The PDK used here is ASAP7 with modified .lib files: the timing, capacitance and power values were changed, while the .lef, .gds and wire RC files are unchanged. All results below are for the modified .lib, and differ from what the original PDK gives.

<file path="config.mk">
export PLATFORM = asap7
export DESIGN_NAME = fsm_multi
export DESIGN_NICKNAME = d
export VERILOG_FILES = /design/src/rtl/fsm_multi_pkg.sv /design/src/rtl/fsm_multi_arb.sv /design/src/rtl/fsm_multi.sv
export SDC_FILE = /design/constraint.sdc
export NUM_CORES = 1
export LEC_CHECK = 0
export BUFFER_PORTS_ARGS = -buffer_cell BUFx4_ASAP7_75t_R
export CAP_MARGIN = 20
export CORE_AREA = 1 1 5.1 5.3
export CORNER = TC
export CTS_BUF_LIST = BUFx4_ASAP7_75t_R BUFx8_ASAP7_75t_R
export DETAILED_ROUTE_END_ITERATION = 6
export DIE_AREA = 0 0 6.1 6.3
export HOLD_SLACK_MARGIN = 3.0
export PLACE_DENSITY = 0.68
export SLEW_MARGIN = 20
export SYNTH_ARGS = -nofsm -noshare
export SYNTH_HDL_FRONTEND = slang
export SYNTH_SLANG_ARGS = --single-unit
export TC_NLDM_LIB_FILES = /design/modified/asap7sc7p5t_AO_RVT_TT_nldm_211120.lib /design/modified/asap7sc7p5t_INVBUF_RVT_TT_nldm_220122.lib /design/modified/asap7sc7p5t_OA_RVT_TT_nldm_211120.lib /design/modified/asap7sc7p5t_SIMPLE_RVT_TT_nldm_211120.lib /design/modified/asap7sc7p5t_SEQ_RVT_TT_nldm_220123.lib
</file>
<file path="constraint.sdc">
# times in ps, capacitances in fF
create_clock -name CLK -period 206 [get_ports CLK]
set_input_delay 20.6 -clock CLK [delete_from_list [all_inputs] [get_ports CLK]]
set_output_delay 20.6 -clock CLK [all_outputs]
set_load 2 [all_outputs]
</file>
<file path="src/rtl/fsm_multi_pkg.sv">
// Shared types and helpers for the fsm_multi controller.
// The arbitration mode is selected by the FSM_MULTI_RR_EN macro.
package fsm_multi_pkg;

  // Supported range for the number of request channels
  localparam int unsigned N_MIN = 2;
  localparam int unsigned N_MAX = 16;

  // Controller states
  typedef enum logic [1:0] {
    ST_IDLE  = 2'd0,
    ST_SERVE = 2'd1,
    ST_GAP   = 2'd2
  } state_e;

  // Bits needed to hold values 0..v-1, never less than one
  function automatic int unsigned width_of(input int unsigned v);
    if (v < 2) begin
      return 1;
    end
    return $clog2(v);
  endfunction

endpackage

</file>
<file path="src/rtl/fsm_multi_arb.sv">
// Combinational channel picker for fsm_multi.
// FSM_MULTI_RR_EN defined: round-robin search starting after ptr_i.
// FSM_MULTI_RR_EN undefined: fixed priority, lowest asserted index wins.
module fsm_multi_arb
  import fsm_multi_pkg::*;
#(
  parameter int unsigned N  = 2,
  parameter int unsigned IW = width_of(N)
) (
  input  logic [N-1:0]  req_i,
  input  logic [IW-1:0] ptr_i,
  output logic [IW-1:0] idx_c,
  output logic          valid_c
);

  assign valid_c = |req_i;

`ifdef FSM_MULTI_RR_EN
  int unsigned cand;
  logic        found;

  // Walk the channels from ptr+1 around to ptr, take the first request
  always_comb begin
    idx_c = '0;
    cand  = 0;
    found = 1'b0;
    for (int unsigned i = 1; i <= N; i++) begin
      cand = (32'(ptr_i) + i) % N;
      if (!found && req_i[IW'(cand)]) begin
        found = 1'b1;
        idx_c = IW'(cand);
      end
    end
  end
`else
  logic unused_ptr;

  // Pointer has no meaning in fixed-priority mode
  assign unused_ptr = ^ptr_i;

  // Scan from the top down so the lowest asserted index is kept last
  always_comb begin
    idx_c = '0;
    for (int i = int'(N) - 1; i >= 0; i--) begin
      if (req_i[IW'(i)]) begin
        idx_c = IW'(i);
      end
    end
  end
`endif

endmodule

</file>
<file path="src/rtl/fsm_multi.sv">
// N-channel dwell/guard controller: grants one requesting channel at a
// time, holds it for DWELL cycles, pulses T on clean completion, then
// rests GAP cycles plus one IDLE cycle before the next grant.
// FSM_MULTI_RR_EN selects round-robin arbitration (default: fixed priority).
module fsm_multi
  import fsm_multi_pkg::*;
#(
  parameter int unsigned N     = 2,
  parameter int unsigned DWELL = 4,
  parameter int unsigned GAP   = 1
) (
  input  logic                   CLK,
  input  logic                   RESET,
  input  logic [N-1:0]           M,
  output logic [N-1:0]           C,
  output logic                   T,
  output logic                   BUSY,
  output logic [width_of(N)-1:0] CH
);

  localparam int unsigned IW      = width_of(N);
  localparam int unsigned CNT_MAX = (DWELL > GAP) ? DWELL : GAP;
  localparam int unsigned CW      = width_of(CNT_MAX + 1);

  localparam logic [CW-1:0] DWELL_LOAD = CW'(DWELL - 1);
  localparam logic [CW-1:0] GAP_LOAD   = (GAP > 0) ? CW'(GAP - 1) : '0;

  state_e        state_q, state_d;
  logic [CW-1:0] cnt_q,   cnt_d;
  logic [N-1:0]  c_q,     c_d;
  logic          t_q,     t_d;
  logic          busy_q,  busy_d;
  logic [IW-1:0] ch_q,    ch_d;

  logic [IW-1:0] arb_idx_c;
  logic          arb_valid_c;
  logic [IW-1:0] arb_ptr_c;
  logic          grant_c;
  logic          enter_rest_c;

  fsm_multi_arb #(
    .N  (N),
    .IW (IW)
  ) u_arb (
    .req_i   (M),
    .ptr_i   (arb_ptr_c),
    .idx_c   (arb_idx_c),
    .valid_c (arb_valid_c)
  );

  assign grant_c = (state_q == ST_IDLE) && arb_valid_c;

`ifdef FSM_MULTI_RR_EN
  logic [IW-1:0] ptr_q, ptr_d;

  // Pointer follows every grant, aborted ones included
  assign ptr_d     = grant_c ? arb_idx_c : ptr_q;
  assign arb_ptr_c = ptr_q;

  // Round-robin pointer register
  always_ff @(posedge CLK or posedge RESET) begin
    if (RESET) begin
      ptr_q <= '0;
    end else begin
      ptr_q <= ptr_d;
    end
  end
`else
  assign arb_ptr_c = '0;
`endif

  // Next state, counter and output values
  always_comb begin
    state_d      = state_q;
    cnt_d        = cnt_q;
    c_d          = c_q;
    t_d          = 1'b0;
    ch_d         = ch_q;
    enter_rest_c = 1'b0;

    case (state_q)
      ST_IDLE: begin
        if (grant_c) begin
          state_d = ST_SERVE;
          cnt_d   = DWELL_LOAD;
          c_d     = N'(1) << arb_idx_c;
          ch_d    = arb_idx_c;
        end
      end
      ST_SERVE: begin
        if (!M[ch_q]) begin
          // Granted channel withdrew: drop it without a completion pulse
          c_d          = '0;
          enter_rest_c = 1'b1;
        end else if (cnt_q == '0) begin
          c_d          = '0;
          t_d          = 1'b1;
          enter_rest_c = 1'b1;
        end else begin
          cnt_d = cnt_q - CW'(1);
        end
      end
      ST_GAP: begin
        if (cnt_q == '0) begin
          state_d = ST_IDLE;
        end else begin
          cnt_d = cnt_q - CW'(1);
        end
      end
      default: begin
        state_d = ST_IDLE;
        c_d     = '0;
      end
    endcase

    // Leaving SERVE: guard gap if configured, otherwise straight to IDLE
    if (enter_rest_c) begin
      if (GAP > 0) begin
        state_d = ST_GAP;
        cnt_d   = GAP_LOAD;
      end else begin
        state_d = ST_IDLE;
      end
    end

    busy_d = (state_d != ST_IDLE);
  end

  // State, counter and output registers
  always_ff @(posedge CLK or posedge RESET) begin
    if (RESET) begin
      state_q <= ST_IDLE;
      cnt_q   <= '0;
      c_q     <= '0;
      t_q     <= 1'b0;
      busy_q  <= 1'b0;
      ch_q    <= '0;
    end else begin
      state_q <= state_d;
      cnt_q   <= cnt_d;
      c_q     <= c_d;
      t_q     <= t_d;
      busy_q  <= busy_d;
      ch_q    <= ch_d;
    end
  end

  assign C    = c_q;
  assign T    = t_q;
  assign BUSY = busy_q;
  assign CH   = ch_q;

endmodule

</file>
<file path="asap7_excerpts/config.mk">
# Some lines of asap7/config.mk
# A value set with ?= is a default, which the design's own settings replace.
export DONT_USE_CELLS          = *x1p*_ASAP7* *xp*_ASAP7*
export DONT_USE_CELLS          += SDF* ICG*
export IO_PLACER_H             ?= M4
export IO_PLACER_V             ?= M5
export PLACE_DENSITY ?= 0.60
export MIN_ROUTING_LAYER       ?= M2
export MIN_CLK_ROUTING_LAYER   ?= M4
export MAX_ROUTING_LAYER       ?= M7
</file>
<file path="asap7_excerpts/tech.lef">
# Some lines of asap7/lef/asap7_tech_1x_201209.lef
LAYER M1
  TYPE ROUTING ;
  DIRECTION VERTICAL ;
  PITCH 0.036 ;
  WIDTH 0.018 ;
END M1
LAYER M2
  TYPE ROUTING ;
  DIRECTION HORIZONTAL ;
  WIDTH 0.018 ;
  PITCH 0.045 0.036 ;
END M2
LAYER M3
  TYPE ROUTING ;
  DIRECTION VERTICAL ;
  PITCH 0.036 ;
  WIDTH 0.018 ;
END M3
LAYER M4
  TYPE ROUTING ;
  DIRECTION HORIZONTAL ;
  PITCH 0.048 ;
  WIDTH 0.024 ;
END M4
LAYER M5
  TYPE ROUTING ;
  DIRECTION VERTICAL ;
  PITCH 0.048 ;
  WIDTH 0.024 ;
END M5
LAYER M6
  TYPE ROUTING ;
  DIRECTION HORIZONTAL ;
  PITCH 0.064 ;
  WIDTH 0.032 ;
END M6
LAYER M7
  TYPE ROUTING ;
  DIRECTION VERTICAL ;
  PITCH 0.064 ;
  WIDTH 0.032 ;
  TYPE ROUTING ;
  DIRECTION VERTICAL ;
END M7
# Some lines of asap7/lef/asap7sc7p5t_28_R_1x_220121a.lef
SITE asap7sc7p5t
  CLASS CORE ;
  SIZE 0.054 BY 0.270 ;
END asap7sc7p5t
</file>
<file path="asap7_excerpts/setRC.tcl">
# Some lines of asap7/setRC.tcl
# Resistance in kohm and capacitance in fF, per um of wire. Final timing uses extracted values instead.
set_layer_rc -layer M2 -resistance 4.62311E-02 -capacitance 1.84542E-01
set_layer_rc -layer M3 -resistance 3.63251E-02 -capacitance 1.53955E-01
set_layer_rc -layer M4 -resistance 2.03083E-02 -capacitance 1.89434E-01
set_layer_rc -layer M5 -resistance 1.93005E-02 -capacitance 1.71593E-01
set_layer_rc -layer M6 -resistance 1.18619E-02 -capacitance 1.76146E-01
set_layer_rc -layer M7 -resistance 1.25311E-02 -capacitance 1.47030E-01
set_wire_rc -signal -resistance 3.23151E-02 -capacitance 1.73323E-01
set_wire_rc -clock -resistance 5.13971E-02 -capacitance 1.44549E-01
</file>
<file path="asap7_excerpts/modified/cells.lib">
/* Modified .lib (not the original ASAP7 values) */
/* An excerpt, not the whole library; the values are the modified ones that the flow read. Cells:
   for some kinds of gate, the type with the most total area after synthesis of the first run. It
   also covers part of the worst setup path after layout of the first run. Delay tables are given
   for some arcs of that path, cut to the rows and columns near its slews and loads. Where several
   tables fit an arc's edges, the slowest sets its delay; tables that set no delay on this path are
   left out. The other tables are samples, cut to their first index points. Units and nominal
   conditions, the same in each file, are given once. Everything else is left out. */
/* /design/modified/asap7sc7p5t_AO_RVT_TT_nldm_211120.lib (modified) */
library (asap7sc7p5t_AO_RVT_TT_nldm_211120) {
  delay_model : table_lookup;
  capacitive_load_unit (1,ff);
  leakage_power_unit : "1pW";
  time_unit : "1ps";
  voltage_unit : "1V";
  nom_voltage : 0.7;
  lu_table_template (delay_template_7x7_x1) {
    variable_1 : input_net_transition;
    variable_2 : total_output_net_capacitance;
  }
  power_lut_template (power_template_7x7_x1) {
    variable_1 : input_transition_time;
    variable_2 : total_output_net_capacitance;
  }
  cell (AO221x2_ASAP7_75t_R) {
    area : 0.16038;
    pin (Y) {
      direction : output;
      function : "(A1 * A2) + (B1 * B2) + (C)";
      max_capacitance : 92.16;
      timing () {
        related_pin : "C";
        timing_sense : positive_unate;
        timing_type : combinational;
        when : "(A1 * !A2 * !B1 * !B2)";
        cell_rise (delay_template_7x7_x1) {
          index_1 ("5, 10, 20, 40");
          index_2 ("1.44, 2.88");
          values ( \
            "15.9382, 18.6643", \
            "17.2657, 19.9917", \
            "19.99, 22.6959", \
            "24.8647, 27.6029" \
          );
        }
      }
    }
    pin (A1) {
      direction : input;
      capacitance : 0.452496;
    }
    pin (A2) {
      direction : input;
      capacitance : 0.419649;
    }
    pin (B1) {
      direction : input;
      capacitance : 0.496857;
    }
    pin (B2) {
      direction : input;
      capacitance : 0.465327;
    }
    pin (C) {
      direction : input;
      capacitance : 0.462032;
    }
  }
  cell (AOI221x1_ASAP7_75t_R) {
    area : 0.20412;
    leakage_power () {
      value : 113.026;
    }
    pin (Y) {
      direction : output;
      function : "(!A1 * !B1 * !C) + (!A1 * !B2 * !C) + (!A2 * !B1 * !C) + (!A2 * !B2 * !C)";
      max_capacitance : 46.08;
      timing () {
        related_pin : "C";
        timing_sense : negative_unate;
        timing_type : combinational;
        when : "(A1 * !A2 * B1 * !B2)";
        cell_rise (delay_template_7x7_x1) {
          index_1 ("20, 40");
          index_2 ("0.72, 1.44");
          values ( \
            "12.9897, 16.2507", \
            "16.484, 20.5451" \
          );
        }
      }
      internal_power () {
        related_pin : "C";
        when : "(!A1 * !A2 * !B1 * !B2)";
        rise_power (power_template_7x7_x1) {
          index_1 ("5, 10");
          index_2 ("0.72, 1.44");
          values ( \
            "0.306674, 0.311255", \
            "0.300034, 0.30231" \
          );
        }
      }
    }
    pin (A1) {
      direction : input;
      capacitance : 0.846986;
    }
    pin (A2) {
      direction : input;
      capacitance : 0.802044;
    }
    pin (B1) {
      direction : input;
      capacitance : 0.846682;
    }
    pin (B2) {
      direction : input;
      capacitance : 0.807461;
    }
    pin (C) {
      direction : input;
      capacitance : 0.834484;
    }
  }
}
/* /design/modified/asap7sc7p5t_INVBUF_RVT_TT_nldm_220122.lib (modified) */
library (asap7sc7p5t_INVBUF_RVT_TT_nldm_211120) {
  lu_table_template (delay_template_7x7_x1) {
    variable_1 : input_net_transition;
    variable_2 : total_output_net_capacitance;
  }
  power_lut_template (power_template_7x7_x1) {
    variable_1 : input_transition_time;
    variable_2 : total_output_net_capacitance;
  }
  cell (BUFx6f_ASAP7_75t_R) {
    area : 0.1458;
    leakage_power () {
      value : 429.736;
    }
    pin (Y) {
      direction : output;
      function : "A";
      max_capacitance : 184.32;
      timing () {
        related_pin : "A";
        timing_sense : positive_unate;
        timing_type : combinational;
        cell_rise (delay_template_7x7_x1) {
          index_1 ("5, 10, 20");
          index_2 ("2.88, 5.76, 11.52");
          values ( \
            "9.4009, 10.9507, 13.6723", \
            "10.5087, 12.0553, 14.7808", \
            "12.6243, 14.1646, 16.8788" \
          );
        }
      }
    }
    pin (A) {
      direction : input;
      capacitance : 0.866066;
    }
  }
  cell (INVx1_ASAP7_75t_R) {
    area : 0.04374;
    leakage_power () {
      value : 41.4386;
    }
    pin (Y) {
      direction : output;
      function : "!A";
      max_capacitance : 46.08;
      timing () {
        related_pin : "A";
        timing_sense : negative_unate;
        timing_type : combinational;
        cell_rise (delay_template_7x7_x1) {
          index_1 ("5, 10, 20");
          index_2 ("0.72, 1.44, 2.88");
          values ( \
            "8.28858, 11.8095, 18.6906", \
            "10.4392, 13.9391, 20.7755", \
            "13.9118, 18.3223, 25.3975" \
          );
        }
      }
      internal_power () {
        related_pin : "A";
        rise_power (power_template_7x7_x1) {
          index_1 ("5, 10, 20");
          index_2 ("0.72, 1.44");
          values ( \
            "0.113066, 0.116024", \
            "0.1081, 0.110891", \
            "0.106359, 0.108124" \
          );
        }
      }
    }
    pin (A) {
      direction : input;
      capacitance : 0.576533;
    }
  }
}
/* /design/modified/asap7sc7p5t_OA_RVT_TT_nldm_211120.lib (modified) */
library (asap7sc7p5t_OA_RVT_TT_nldm_211120) {
  lu_table_template (delay_template_7x7_x1) {
    variable_1 : input_net_transition;
    variable_2 : total_output_net_capacitance;
  }
  cell (OA211x2_ASAP7_75t_R) {
    area : 0.11664;
    pin (Y) {
      direction : output;
      function : "(A1 * B * C) + (A2 * B * C)";
      max_capacitance : 92.16;
      timing () {
        related_pin : "A2";
        timing_sense : positive_unate;
        timing_type : combinational;
        cell_fall (delay_template_7x7_x1) {
          index_1 ("5, 10");
          index_2 ("1.44, 2.88");
          values ( \
            "33.4513, 37.6599", \
            "34.8602, 39.0563" \
          );
        }
      }
    }
    pin (A1) {
      direction : input;
      capacitance : 0.434402;
    }
    pin (A2) {
      direction : input;
      capacitance : 0.460048;
    }
    pin (B) {
      direction : input;
      capacitance : 0.350493;
    }
    pin (C) {
      direction : input;
      capacitance : 0.359964;
    }
  }
  cell (OA21x2_ASAP7_75t_R) {
    area : 0.10206;
    leakage_power () {
      value : 179.6;
    }
    pin (Y) {
      direction : output;
      function : "(A1 * B) + (A2 * B)";
      max_capacitance : 92.16;
    }
    pin (A1) {
      direction : input;
      capacitance : 0.493669;
    }
    pin (A2) {
      direction : input;
      capacitance : 0.520553;
    }
    pin (B) {
      direction : input;
      capacitance : 0.509662;
    }
  }
}
/* /design/modified/asap7sc7p5t_SIMPLE_RVT_TT_nldm_211120.lib (modified) */
library (asap7sc7p5t_SIMPLE_RVT_TT_nldm_211120) {
  lu_table_template (delay_template_7x7_x1) {
    variable_1 : input_net_transition;
    variable_2 : total_output_net_capacitance;
  }
  cell (AND3x4_ASAP7_75t_R) {
    area : 0.20412;
    leakage_power () {
      value : 155.234;
    }
    pin (Y) {
      direction : output;
      function : "(A * B * C)";
      max_capacitance : 184.32;
      timing () {
        related_pin : "C";
        timing_sense : positive_unate;
        timing_type : combinational;
        cell_fall (delay_template_7x7_x1) {
          index_1 ("20, 40");
          index_2 ("2.88, 5.76");
          values ( \
            "26.8092, 29.7018", \
            "33.0198, 35.8899" \
          );
        }
      }
    }
    pin (A) {
      direction : input;
      capacitance : 0.984962;
    }
    pin (B) {
      direction : input;
      capacitance : 0.943315;
    }
    pin (C) {
      direction : input;
      capacitance : 0.974943;
    }
  }
  cell (NAND2x1_ASAP7_75t_R) {
    area : 0.08748;
    leakage_power () {
      value : 82.112;
    }
    pin (Y) {
      direction : output;
      function : "(!A) + (!B)";
      max_capacitance : 46.08;
      timing () {
        related_pin : "A";
        timing_sense : negative_unate;
        timing_type : combinational;
        cell_rise (delay_template_7x7_x1) {
          index_1 ("5, 10, 20");
          index_2 ("0.72, 1.44, 2.88");
          values ( \
            "8.71676, 11.2067, 16.0632", \
            "10.1577, 12.7294, 17.5696", \
            "13.2306, 15.7538, 20.654" \
          );
        }
      }
    }
    pin (A) {
      direction : input;
      capacitance : 0.712932;
    }
    pin (B) {
      direction : input;
      capacitance : 0.713038;
    }
  }
  cell (NOR2x1_ASAP7_75t_R) {
    area : 0.08748;
    leakage_power () {
      value : 86.1659;
    }
    pin (Y) {
      direction : output;
      function : "(!A * !B)";
      max_capacitance : 46.08;
      timing () {
        related_pin : "A";
        timing_sense : negative_unate;
        timing_type : combinational;
        cell_rise (delay_template_7x7_x1) {
          index_1 ("5, 10");
          index_2 ("0.72, 1.44");
          values ( \
            "6.55228, 8.53302", \
            "7.6138, 9.61018" \
          );
        }
      }
    }
    pin (A) {
      direction : input;
      capacitance : 0.741006;
    }
    pin (B) {
      direction : input;
      capacitance : 0.752713;
    }
  }
  cell (OR2x2_ASAP7_75t_R) {
    area : 0.08748;
    leakage_power () {
      value : 85.606;
    }
    pin (Y) {
      direction : output;
      function : "(A) + (B)";
      max_capacitance : 92.16;
      timing () {
        related_pin : "A";
        timing_sense : positive_unate;
        timing_type : combinational;
        cell_rise (delay_template_7x7_x1) {
          index_1 ("5, 10, 20");
          index_2 ("1.44, 2.88");
          values ( \
            "11.9617, 14.1428", \
            "13.1022, 15.2936", \
            "15.2792, 17.4424" \
          );
        }
      }
    }
    pin (A) {
      direction : input;
      capacitance : 0.430709;
    }
    pin (B) {
      direction : input;
      capacitance : 0.442649;
    }
  }
  cell (TIEHIx1_ASAP7_75t_R) {
    area : 0.04374;
    leakage_power () {
      value : 0.552405;
    }
    pin (H) {
      direction : output;
      function : "1";
    }
  }
  cell (XOR2x2_ASAP7_75t_R) {
    area : 0.16038;
    leakage_power () {
      value : 212.973;
    }
    pin (Y) {
      direction : output;
      function : "(A * !B) + (!A * B)";
      max_capacitance : 92.16;
      timing () {
        related_pin : "A";
        timing_sense : positive_unate;
        timing_type : combinational;
        when : "!B";
        cell_rise (delay_template_7x7_x1) {
          index_1 ("5, 10");
          index_2 ("1.44, 2.88, 5.76");
          values ( \
            "21.9495, 25.672, 32.0518", \
            "23.0989, 26.8189, 33.1986" \
          );
        }
      }
    }
    pin (A) {
      direction : input;
      capacitance : 0.920837;
    }
    pin (B) {
      direction : input;
      capacitance : 0.972031;
    }
  }
}
/* /design/modified/asap7sc7p5t_SEQ_RVT_TT_nldm_220123.lib (modified) */
library (asap7sc7p5t_SEQ_RVT_TT_nldm_220123) {
  lu_table_template (delay_template_7x7) {
    variable_1 : input_net_transition;
    variable_2 : total_output_net_capacitance;
  }
  power_lut_template (passive_power_template_7x1) {
    variable_1 : input_transition_time;
  }
  cell (DFFASRHQNx1_ASAP7_75t_R) {
    area : 0.37908;
    leakage_power () {
      value : 245.272;
    }
    pin (QN) {
      direction : output;
      function : "IQN";
      max_capacitance : 46.08;
      timing () {
        related_pin : "CLK";
        timing_sense : non_unate;
        timing_type : rising_edge;
        cell_fall (delay_template_7x7) {
          index_1 ("5, 10");
          index_2 ("2.88, 5.76, 11.52");
          values ( \
            "47.7234, 57.2582, 72.6046", \
            "48.9512, 58.4859, 73.8357" \
          );
        }
      }
    }
    pin (CLK) {
      direction : input;
      capacitance : 0.333287;
      internal_power () {
        when : "(!D * !RESETN * !SETN * !QN)";
        rise_power (passive_power_template_7x1) {
          index_1 ("5, 10, 20");
          values ( \
            "0.240313, 0.237697, 0.233305" \
          );
        }
      }
    }
    pin (D) {
      direction : input;
      capacitance : 0.404409;
    }
    pin (RESETN) {
      direction : input;
      capacitance : 0.532649;
    }
    pin (SETN) {
      direction : input;
      capacitance : 0.777204;
    }
    ff (IQN,IQNN) {
      clear : "!SETN";
      clocked_on : "CLK";
      next_state : "!D";
      preset : "!RESETN";
    }
  }
}
</file>
Results with the modified .lib:
# The excerpt's cells in the synthesized netlist of the first run

Instances and area:

| library cell                 | number | area (um^2) |
|---|---|---|
| DFFASRHQNx1                  | 8      | 3.033 |
| AOI221x1                     | 2      | 0.408 |
| INVx1                        | 9      | 0.394 |
| NOR2x1                       | 4      | 0.350 |
| OA21x2                       | 3      | 0.306 |
| BUFx6f                       | 2      | 0.292 |
| OA211x2                      | 2      | 0.233 |
| AND3x4                       | 1      | 0.204 |
| NAND2x1                      | 2      | 0.175 |
| AO221x2                      | 1      | 0.160 |
| XOR2x2                       | 1      | 0.160 |
| OR2x2                        | 1      | 0.087 |
| TIEHIx1                      | 1      | 0.044 |
| types not in the excerpt (9) | 16     | 1.341 |
| all cells                    | 53     | 7.188 |

# Slew, load and delay along the final worst setup path of the first run

With extracted wires. A load is pins plus wire; the timer also models wire resistance, so a delay can differ from the table's value at that load.

Path kind: register to register
Clock arrival at the launching flip-flop: 27.6 ps

Arc by arc:

| library cell | timing arc | edges        | wire delay to the input (ps) | slew at the input (ps) | fanout | load (fF) | cell delay (ps) | output arrival (ps) |
|---|---|---|---|---|---|---|---|---|
| DFFASRHQNx1  | CLK -> QN  | rise -> fall | 0.0                          | 7.1                    | 5      | 4.59      | 53.6            | 81.2 |
| AND3x4       | C -> Y     | fall -> fall | 0.5                          | 37.1                   | 3      | 1.78      | 31.0            | 112.7 |
| OA211x2      | A2 -> Y    | fall -> fall | 0.2                          | 8.4                    | 3      | 2.54      | 37.6            | 150.4 |
| AOI221x1     | C -> Y     | fall -> rise | 0.2                          | 20.5                   | 1      | 0.52      | 12.2            | 162.8 |
| AO221x2      | C -> Y     | rise -> rise | 0.0                          | 14.7                   | 1      | 0.44      | 16.7            | 179.5 |

Arrival time: 179.5 ps
Required time: 221.6 ps
Path slack: 42.1 ps

Results with the modified .lib:
==> results.sh, run 1 <==
export IMPL_status="finished clean"
export IMPL_dr_pass1_iters=2
export IMPL_timing_rr_start="cnt_q[1]"
export IMPL_crit_family="compound AO/OA/AOI/OAI gates"
export IMPL_switching_power_mw=0.0912
export IMPL_internal_power_mw=0.197
export IMPL_avgRoutedWirePerCell_um=1.15
export IMPL_path_cells="AND3x4, OA211x2, AOI221x1, AO221x2"
export IMPL_path_max_fanout=5
export IMPL_remaining_drc_errors=0
export IMPL_worstPathArrival_ps=180
export IMPL_post_route_period_util=0.795
export IMPL_finalSetupTns_ps=0
export IMPL_async_flop_share=1.00
export IMPL_grt_max_degree=9
export IMPL_clkPwrFrac=0.161
export IMPL_post_dp_cell_area_um2=8.51
export IMPL_clk_pin_slew_worst_paths_ps=8
export IMPL_die_h_um=6.30
export IMPL_finalSetupViolations=0
export IMPL_fp_coreArea_um2=16.4
export IMPL_tightest_slew_ps=62.3
export IMPL_syn_cell_area_um2=7.19
export IMPL_cts_resized=0
export IMPL_regArea_um2=3.03
export IMPL_worstSetupPathType="reg -> reg"
export IMPL_start_kind="flop"
export IMPL_cts_inserted_buffers=3
export IMPL_dieArea_um2=38.4
export IMPL_routed_wirelength_um=109
export IMPL_rows=15
export IMPL_initial_core_util=0.438
export IMPL_post_cts_setup_buffers=0
export IMPL_first_iter_violations=8
export IMPL_synth_yosys_seq_area_share=0.422
export IMPL_via_per_inst=5.02
export IMPL_cp_data_required_time_ps=222
export IMPL_multi_input_area_um2=3.03
export IMPL_rsz0062_at_grt="false"
export IMPL_nFillCells=95
export IMPL_port_buffers=6
export IMPL_worstSetupPathDepth=4
export IMPL_min_path_type="in -> async"
export IMPL_cts_buffer_depth=2
export IMPL_p_comb_frac=0.527
export IMPL_netlist_instances=53
export IMPL_ys_flop_type="DFFASRHQNx1"
export IMPL_reg2reg_slack_ps=42
export IMPL_startpoint="cnt_q[1]"
export IMPL_die_width_um=6.10
export IMPL_syn2layout_area_growth_pct=22.7
export IMPL_cts_tree="done"
export IMPL_grt_pass1_vias=469
export IMPL_slowest_stage="DFFASRHQNx1"
export IMPL_ys_ff_latch=8
export IMPL_place_congestion=0.488
export IMPL_grtUsageTotal=0.0413
export IMPL_hold_violations=0
export IMPL_final_area_um2=8.82
export IMPL_syn_avg_cell_area_um2=0.136
export IMPL_cts_hold_buf=0
export IMPL_max_stage_delay_ps=54
export IMPL_cts_sinks=8
export IMPL_maxCapViolations=0
export IMPL_io_pins=9
export IMPL_cts_root_buffer="BUFx4"
export IMPL_drive_gt1_frac=0.338
export IMPL_clk_latency_ps=28
export IMPL_diodes=0
export IMPL_ys_warn_count=1
export IMPL_min_period_ps=164
export IMPL_m4_length_um=9
export IMPL_dp_hpwl_um=88.8
export IMPL_end_kind="flop"
export IMPL_ant_nets=0
export IMPL_fin_skew_ps=0.689
export IMPL_switching_share=0.317
export IMPL_grt_overflow=0
export IMPL_ir_drop_uv=6950
export IMPL_grt_pass1_wl_um=191
export IMPL_powerDensity_nw_per_um2=32600
export IMPL_vias=477
export IMPL_slew_headroom=0.805
export IMPL_h_tree_depth=1
export IMPL_seqPwrFrac=0.312
export IMPL_cp_buffers_inverters=0
export IMPL_wl_m3_um=60
export IMPL_fmax_mhz=6100
export IMPL_timing_rr_end="cnt_q[1]"
export IMPL_cellLeakagePower_nw=4.74
export IMPL_yosysUniqueCellTypes=22
export IMPL_wl_m2_um=32
export IMPL_nNetsFinal=71
export IMPL_maxSlewViolCount=0
export IMPL_r2r_cells=4
export IMPL_endpoint="cnt_q[1]"
## cell usage after synthesis, types with 2 or more instances
| cell | count | share of area |
|---|---|---|
| AND2x2 | 2 | 0.024 |
| AND3x1 | 2 | 0.024 |
| AO21x1 | 4 | 0.049 |
| AOI221x1 | 2 | 0.057 |
| BUFx2 | 3 | 0.030 |
| BUFx6f | 2 | 0.041 |
| DFFASRHQNx1 | 8 | 0.42 |
| INVx1 | 9 | 0.055 |
| NAND2x1 | 2 | 0.024 |
| NOR2x1 | 4 | 0.049 |
| OA211x2 | 2 | 0.032 |
| OA21x2 | 3 | 0.043 |
## metrics by stage
stage,hold slack [ps],setup WS (ps),power (mW),util,cells
floorplan,22.1,48.9,0.237,-,61
global placement,43.7,44.0,0.241,0.519,92
detailed placement,43.7,43.4,0.242,0.519,92
CTS,14.9,42.1,0.289,0.538,95
global route,17.2,37.4,0.298,0.538,95
finish,14.1,42.1,0.288,0.538,95
## flip-flops by register name, summed over array words and instances, names as in the netlist
register / flops
cnt_q: 3
state_q: 2
BUSY: 1
C: 1
T: 1
## layer usage
metal | vias to the layer above | part of all wire | GRT usage
M7 | - | 0 | 0
M6 | 0 | 0 | 0
M5 | 0 | 0.055 | 0.0348
M4 | 7 | 0.083 | 0.0115
M3 | 28 | 0.55 | 0.0846
M2 | 262 | 0.29 | 0.0705
M1 | 180 | - | -
## cells by family (layout without fill, tap and decap cells)
kind of cell | after synthesis | count (layout) | synth area share
AO/OA/AOI/OAI | 12 | 12 | 0.203
flip-flops | 8 | 8 | 0.422
buffers and inverters | 16 | 20 | 0.144
AND/OR/NAND/NOR | 14 | 14 | 0.197
XOR/XNOR | 1 | 1 | 0.0223
other | 2 | 10 | 0.0122
## how the worst min path moves through the flow
stage,start,end,slack (ps)
after floorplan,RESET,BUSY,22
after global placement,RESET,T,44
after detailed placement,RESET,state_q[0],44
after CTS,RESET,cnt_q[0],15
after global routing,RESET,cnt_q[2],17
final,RESET,cnt_q[2],14
## power by group through the flow
stage               clock [mW]  combinational (mW)  sequential [mW]
global route            0.0484               0.158           0.0916
finish                  0.0464               0.152           0.0898
detailed placement           0               0.152           0.0901
CTS                     0.0468               0.152           0.0898
floorplan                    0               0.164           0.0727
global placement             0               0.152           0.0890
## cell usage in the layout (no fill, tap or decap), types with 3 or more instances in the layout
| cell type | instances |
|---|---|
| BUFx4 | 9 |
| TIEHIx1 | 8 |
| AO21x1 | 4 |
| INVx1 | 9 |
| NOR2x1 | 4 |
| DFFASRHQNx1 | 8 |
| OA21x2 | 3 |
## layout make-up
cell class / count / area share
tap: 30 / 0.0992
tie: 10 / 0.0496
timing repair buffer: 6 / 0.0694
inverter: 11 / 0.0595
sequential: 8 / 0.344
multi-input combinational: 27 / 0.344
clock buffer: 3 / 0.0347
No activity file was read; power rests on OpenSTA's default activity.
==> run 2: changes to the inputs <==
- ABC_AREA: default -> 1
- PLACE_DENSITY: 0.68 -> 0.76
- clock period: 206 -> 145 ps (I/O delays scaled with it)
Results with the modified .lib:
==> results.sh, run 2 <==
export IMPL_syn_cell_area_um2=7.98
export IMPL_ys_flop_type="DFFASRHQNx1"
export IMPL_tightest_slew_ps=62.6
export IMPL_powerDensity_nw_per_um2=54000
export IMPL_hold_violations=0
export IMPL_wl_m2_um=37
export IMPL_fmax_mhz=7250
export IMPL_cts_sinks=8
export IMPL_cp_data_required_time_ps=161
export IMPL_yosysTopAreaCell="DFFASRHQNx1"
export IMPL_cts_root_buffer="BUFx4"
export IMPL_rsz0062_at_grt="false"
export IMPL_cellLeakagePower_nw=6.37
export IMPL_cts_resized=0
export IMPL_largest_registers="cnt_q: 3 flops, state_q: 2 flops"
export IMPL_synth_top_cell_area_share=0.380
export IMPL_h_tree_depth=1
export IMPL_switching_share=0.346
export IMPL_ys_top_cells_by_area="DFFASRHQNx1, NAND2x2, NOR2x1"
export IMPL_ant_nets=0
export IMPL_cp_buffers_inverters=2
export IMPL_via_per_inst=4.37
export IMPL_netlist_instances=57
export IMPL_grt_overflow=0
export IMPL_rows=15
export IMPL_vias=472
export IMPL_die_width_um=6.10
export IMPL_ir_drop_uv=12500
export IMPL_path_cells="NAND3x2, INVx3, NOR2x2, NOR2x2, INVx6, NAND2x2, NAND2x2"
export IMPL_synth_yosys_seq_area_share=0.380
export IMPL_dp_hpwl_um=89.5
export IMPL_ys_ff_latch=8
export IMPL_remaining_drc_errors=0
export IMPL_finalSetupTns_ps=0
export IMPL_seqPwrFrac=0.222
export IMPL_port_buffers=6
export IMPL_regMostFlops="cnt_q"
export IMPL_final_common_cell="BUFx4"
export IMPL_finalPower_mw=0.563
export IMPL_end_kind="flop"
export IMPL_cts_tree="done"
export IMPL_finalSetupViolations=0
export IMPL_clk_latency_ps=28
export IMPL_max_stage_delay_ps=48
export IMPL_ys_warn_count=1
export IMPL_largest_reg_flops=3
export IMPL_grt_pass1_vias=450
export IMPL_crit_family="simple AND/OR/NAND/NOR gates"
export IMPL_async_flop_share=1.00
export IMPL_first_iter_violations=8
export IMPL_path_max_fanout=3
export IMPL_status="finished clean"
export IMPL_initial_core_util=0.486
export IMPL_post_route_period_util=0.951
export IMPL_clk_pin_slew_worst_paths_ps=7
export IMPL_grtUsageTotal=0.0378
export IMPL_yosysUniqueCellTypes=23
export IMPL_p_comb_frac=0.662
export IMPL_place_congestion=0.477
export IMPL_routed_wirelength_um=106
export IMPL_maxSlewViolCount=0
export IMPL_fin_skew_ps=0.437
export IMPL_worstPathArrival_ps=154
export IMPL_min_period_ps=138
export IMPL_syn_avg_cell_area_um2=0.140
export IMPL_grt_pass1_wl_um=174
export IMPL_die_h_um=6.30
export IMPL_dr_pass1_iters=2
export IMPL_clkPwrFrac=0.116
export IMPL_maxCapViolations=0
export IMPL_min_path_type="in -> reg"
export IMPL_diodes=0
export IMPL_internal_power_mw=0.369
export IMPL_wl_m3_um=51
export IMPL_nNetsFinal=84
export IMPL_grt_max_degree=9
export IMPL_switching_power_mw=0.195
export IMPL_mostFrequentLayoutCells="BUFx4, DFFASRHQNx1, TIEHIx1, NOR2x1, BUFx3"
export IMPL_worstSetupPathType="reg -> reg"
export IMPL_start_kind="flop"
export IMPL_dieArea_um2=38.4
export IMPL_avgRoutedWirePerCell_um=0.981
export IMPL_slew_headroom=0.804
export IMPL_syn2layout_area_growth_pct=30.9
export IMPL_fp_coreArea_um2=16.4
export IMPL_io_pins=9
export IMPL_cts_buffer_depth=2
export IMPL_cts_inserted_buffers=3
export IMPL_drive_gt1_frac=0.474
export IMPL_m4_length_um=11
export IMPL_slowest_stage="DFFASRHQNx1"
export IMPL_ys_top_cells_by_count="DFFASRHQNx1, NOR2x1, INVx1, NAND2x2, NAND2x1"
## run 2: final timing paths
kind                       depth (start not counted)  startpoint  slack (ps)    endpoint
max                                                7    cnt_q[2]           7    cnt_q[0]
min                                                2        M[0]           8           T
max reg2reg                                        7    cnt_q[2]           7    cnt_q[0]
min reg2reg                                        1        C[0]          41        C[0]
max in group asynchronous                          2       RESET         126  state_q[0]
min in group asynchronous                          2       RESET           8        BUSY
## run 2: worst reg2reg max path, delay by kind of cell (launching register included)
kind                   cells  stage delay (ps)
AND/OR/NAND/NOR            5               53
buffers and inverters      2               26
flip-flops                 1               48
## run 2: through the flow
step | instance area (µm²) | worst slack (ps) | hold slack [ps] | utilization | instances
4_1_cts | 10.4 | 5.49 | 7.60 | 0.631 | 107
3_3_place_gp | 10.0 | 7.55 | 37.2 | 0.612 | 104
2_1_floorplan | 8.33 | 3.76 | 16.0 | - | 65
3_5_place_dp | 10.0 | 6.00 | 37.1 | 0.612 | 104
6_report | 10.4 | 7.10 | 7.87 | 0.636 | 108
5_1_grt | 10.4 | 1.38 | 7.40 | 0.636 | 108
## run 2: cells by family (layout without fill, tap and decap cells)
group                  after synthesis  after routing  share of synthesized area
AND/OR/NAND/NOR                     30             30                      0.428
AO/OA/AOI/OAI                        2              2                     0.0293
XOR/XNOR                             2              2                     0.0402
flip-flops                           8              8                      0.380
other                                2             10                     0.0110
buffers and inverters               13             26                      0.112
## run 2: metal layers
layer | global-route usage | part of all wire
M3 | 0.0683 | 0.48
M5 | 0.0283 | 0.057
M7 | 0 | 0
M4 | 0.0161 | 0.10
M2 | 0.0747 | 0.35
M6 | 0 | 0
## run 2: power groups by stage
stage | registers (mW) | logic, mW | clock network [mW]
floorplan | 0.124 | 0.300 | 0
global placement | 0.125 | 0.363 | 0
detailed placement | 0.126 | 0.366 | 0
CTS | 0.125 | 0.367 | 0.0667
global route | 0.127 | 0.389 | 0.0693
finish | 0.125 | 0.373 | 0.0654
## run 2: timing repair
action | in CTS | in global routing
setup endpoints to repair | 0 | 2
hold buffers | 0 | 0
setup buffers | 0 | 1
## run 2: final cells by class
| type | instances | area [µm²] |
|---|---|---|
| inverter | 10 | 0.598 |
| fill | 88 | 5.96 |
| clock buffer | 3 | 0.306 |
| timing repair buffer | 13 | 1.22 |
| tap | 30 | 0.875 |
| sequential | 8 | 3.03 |
| multi-input combinational | 34 | 3.97 |
| tie | 10 | 0.437 |
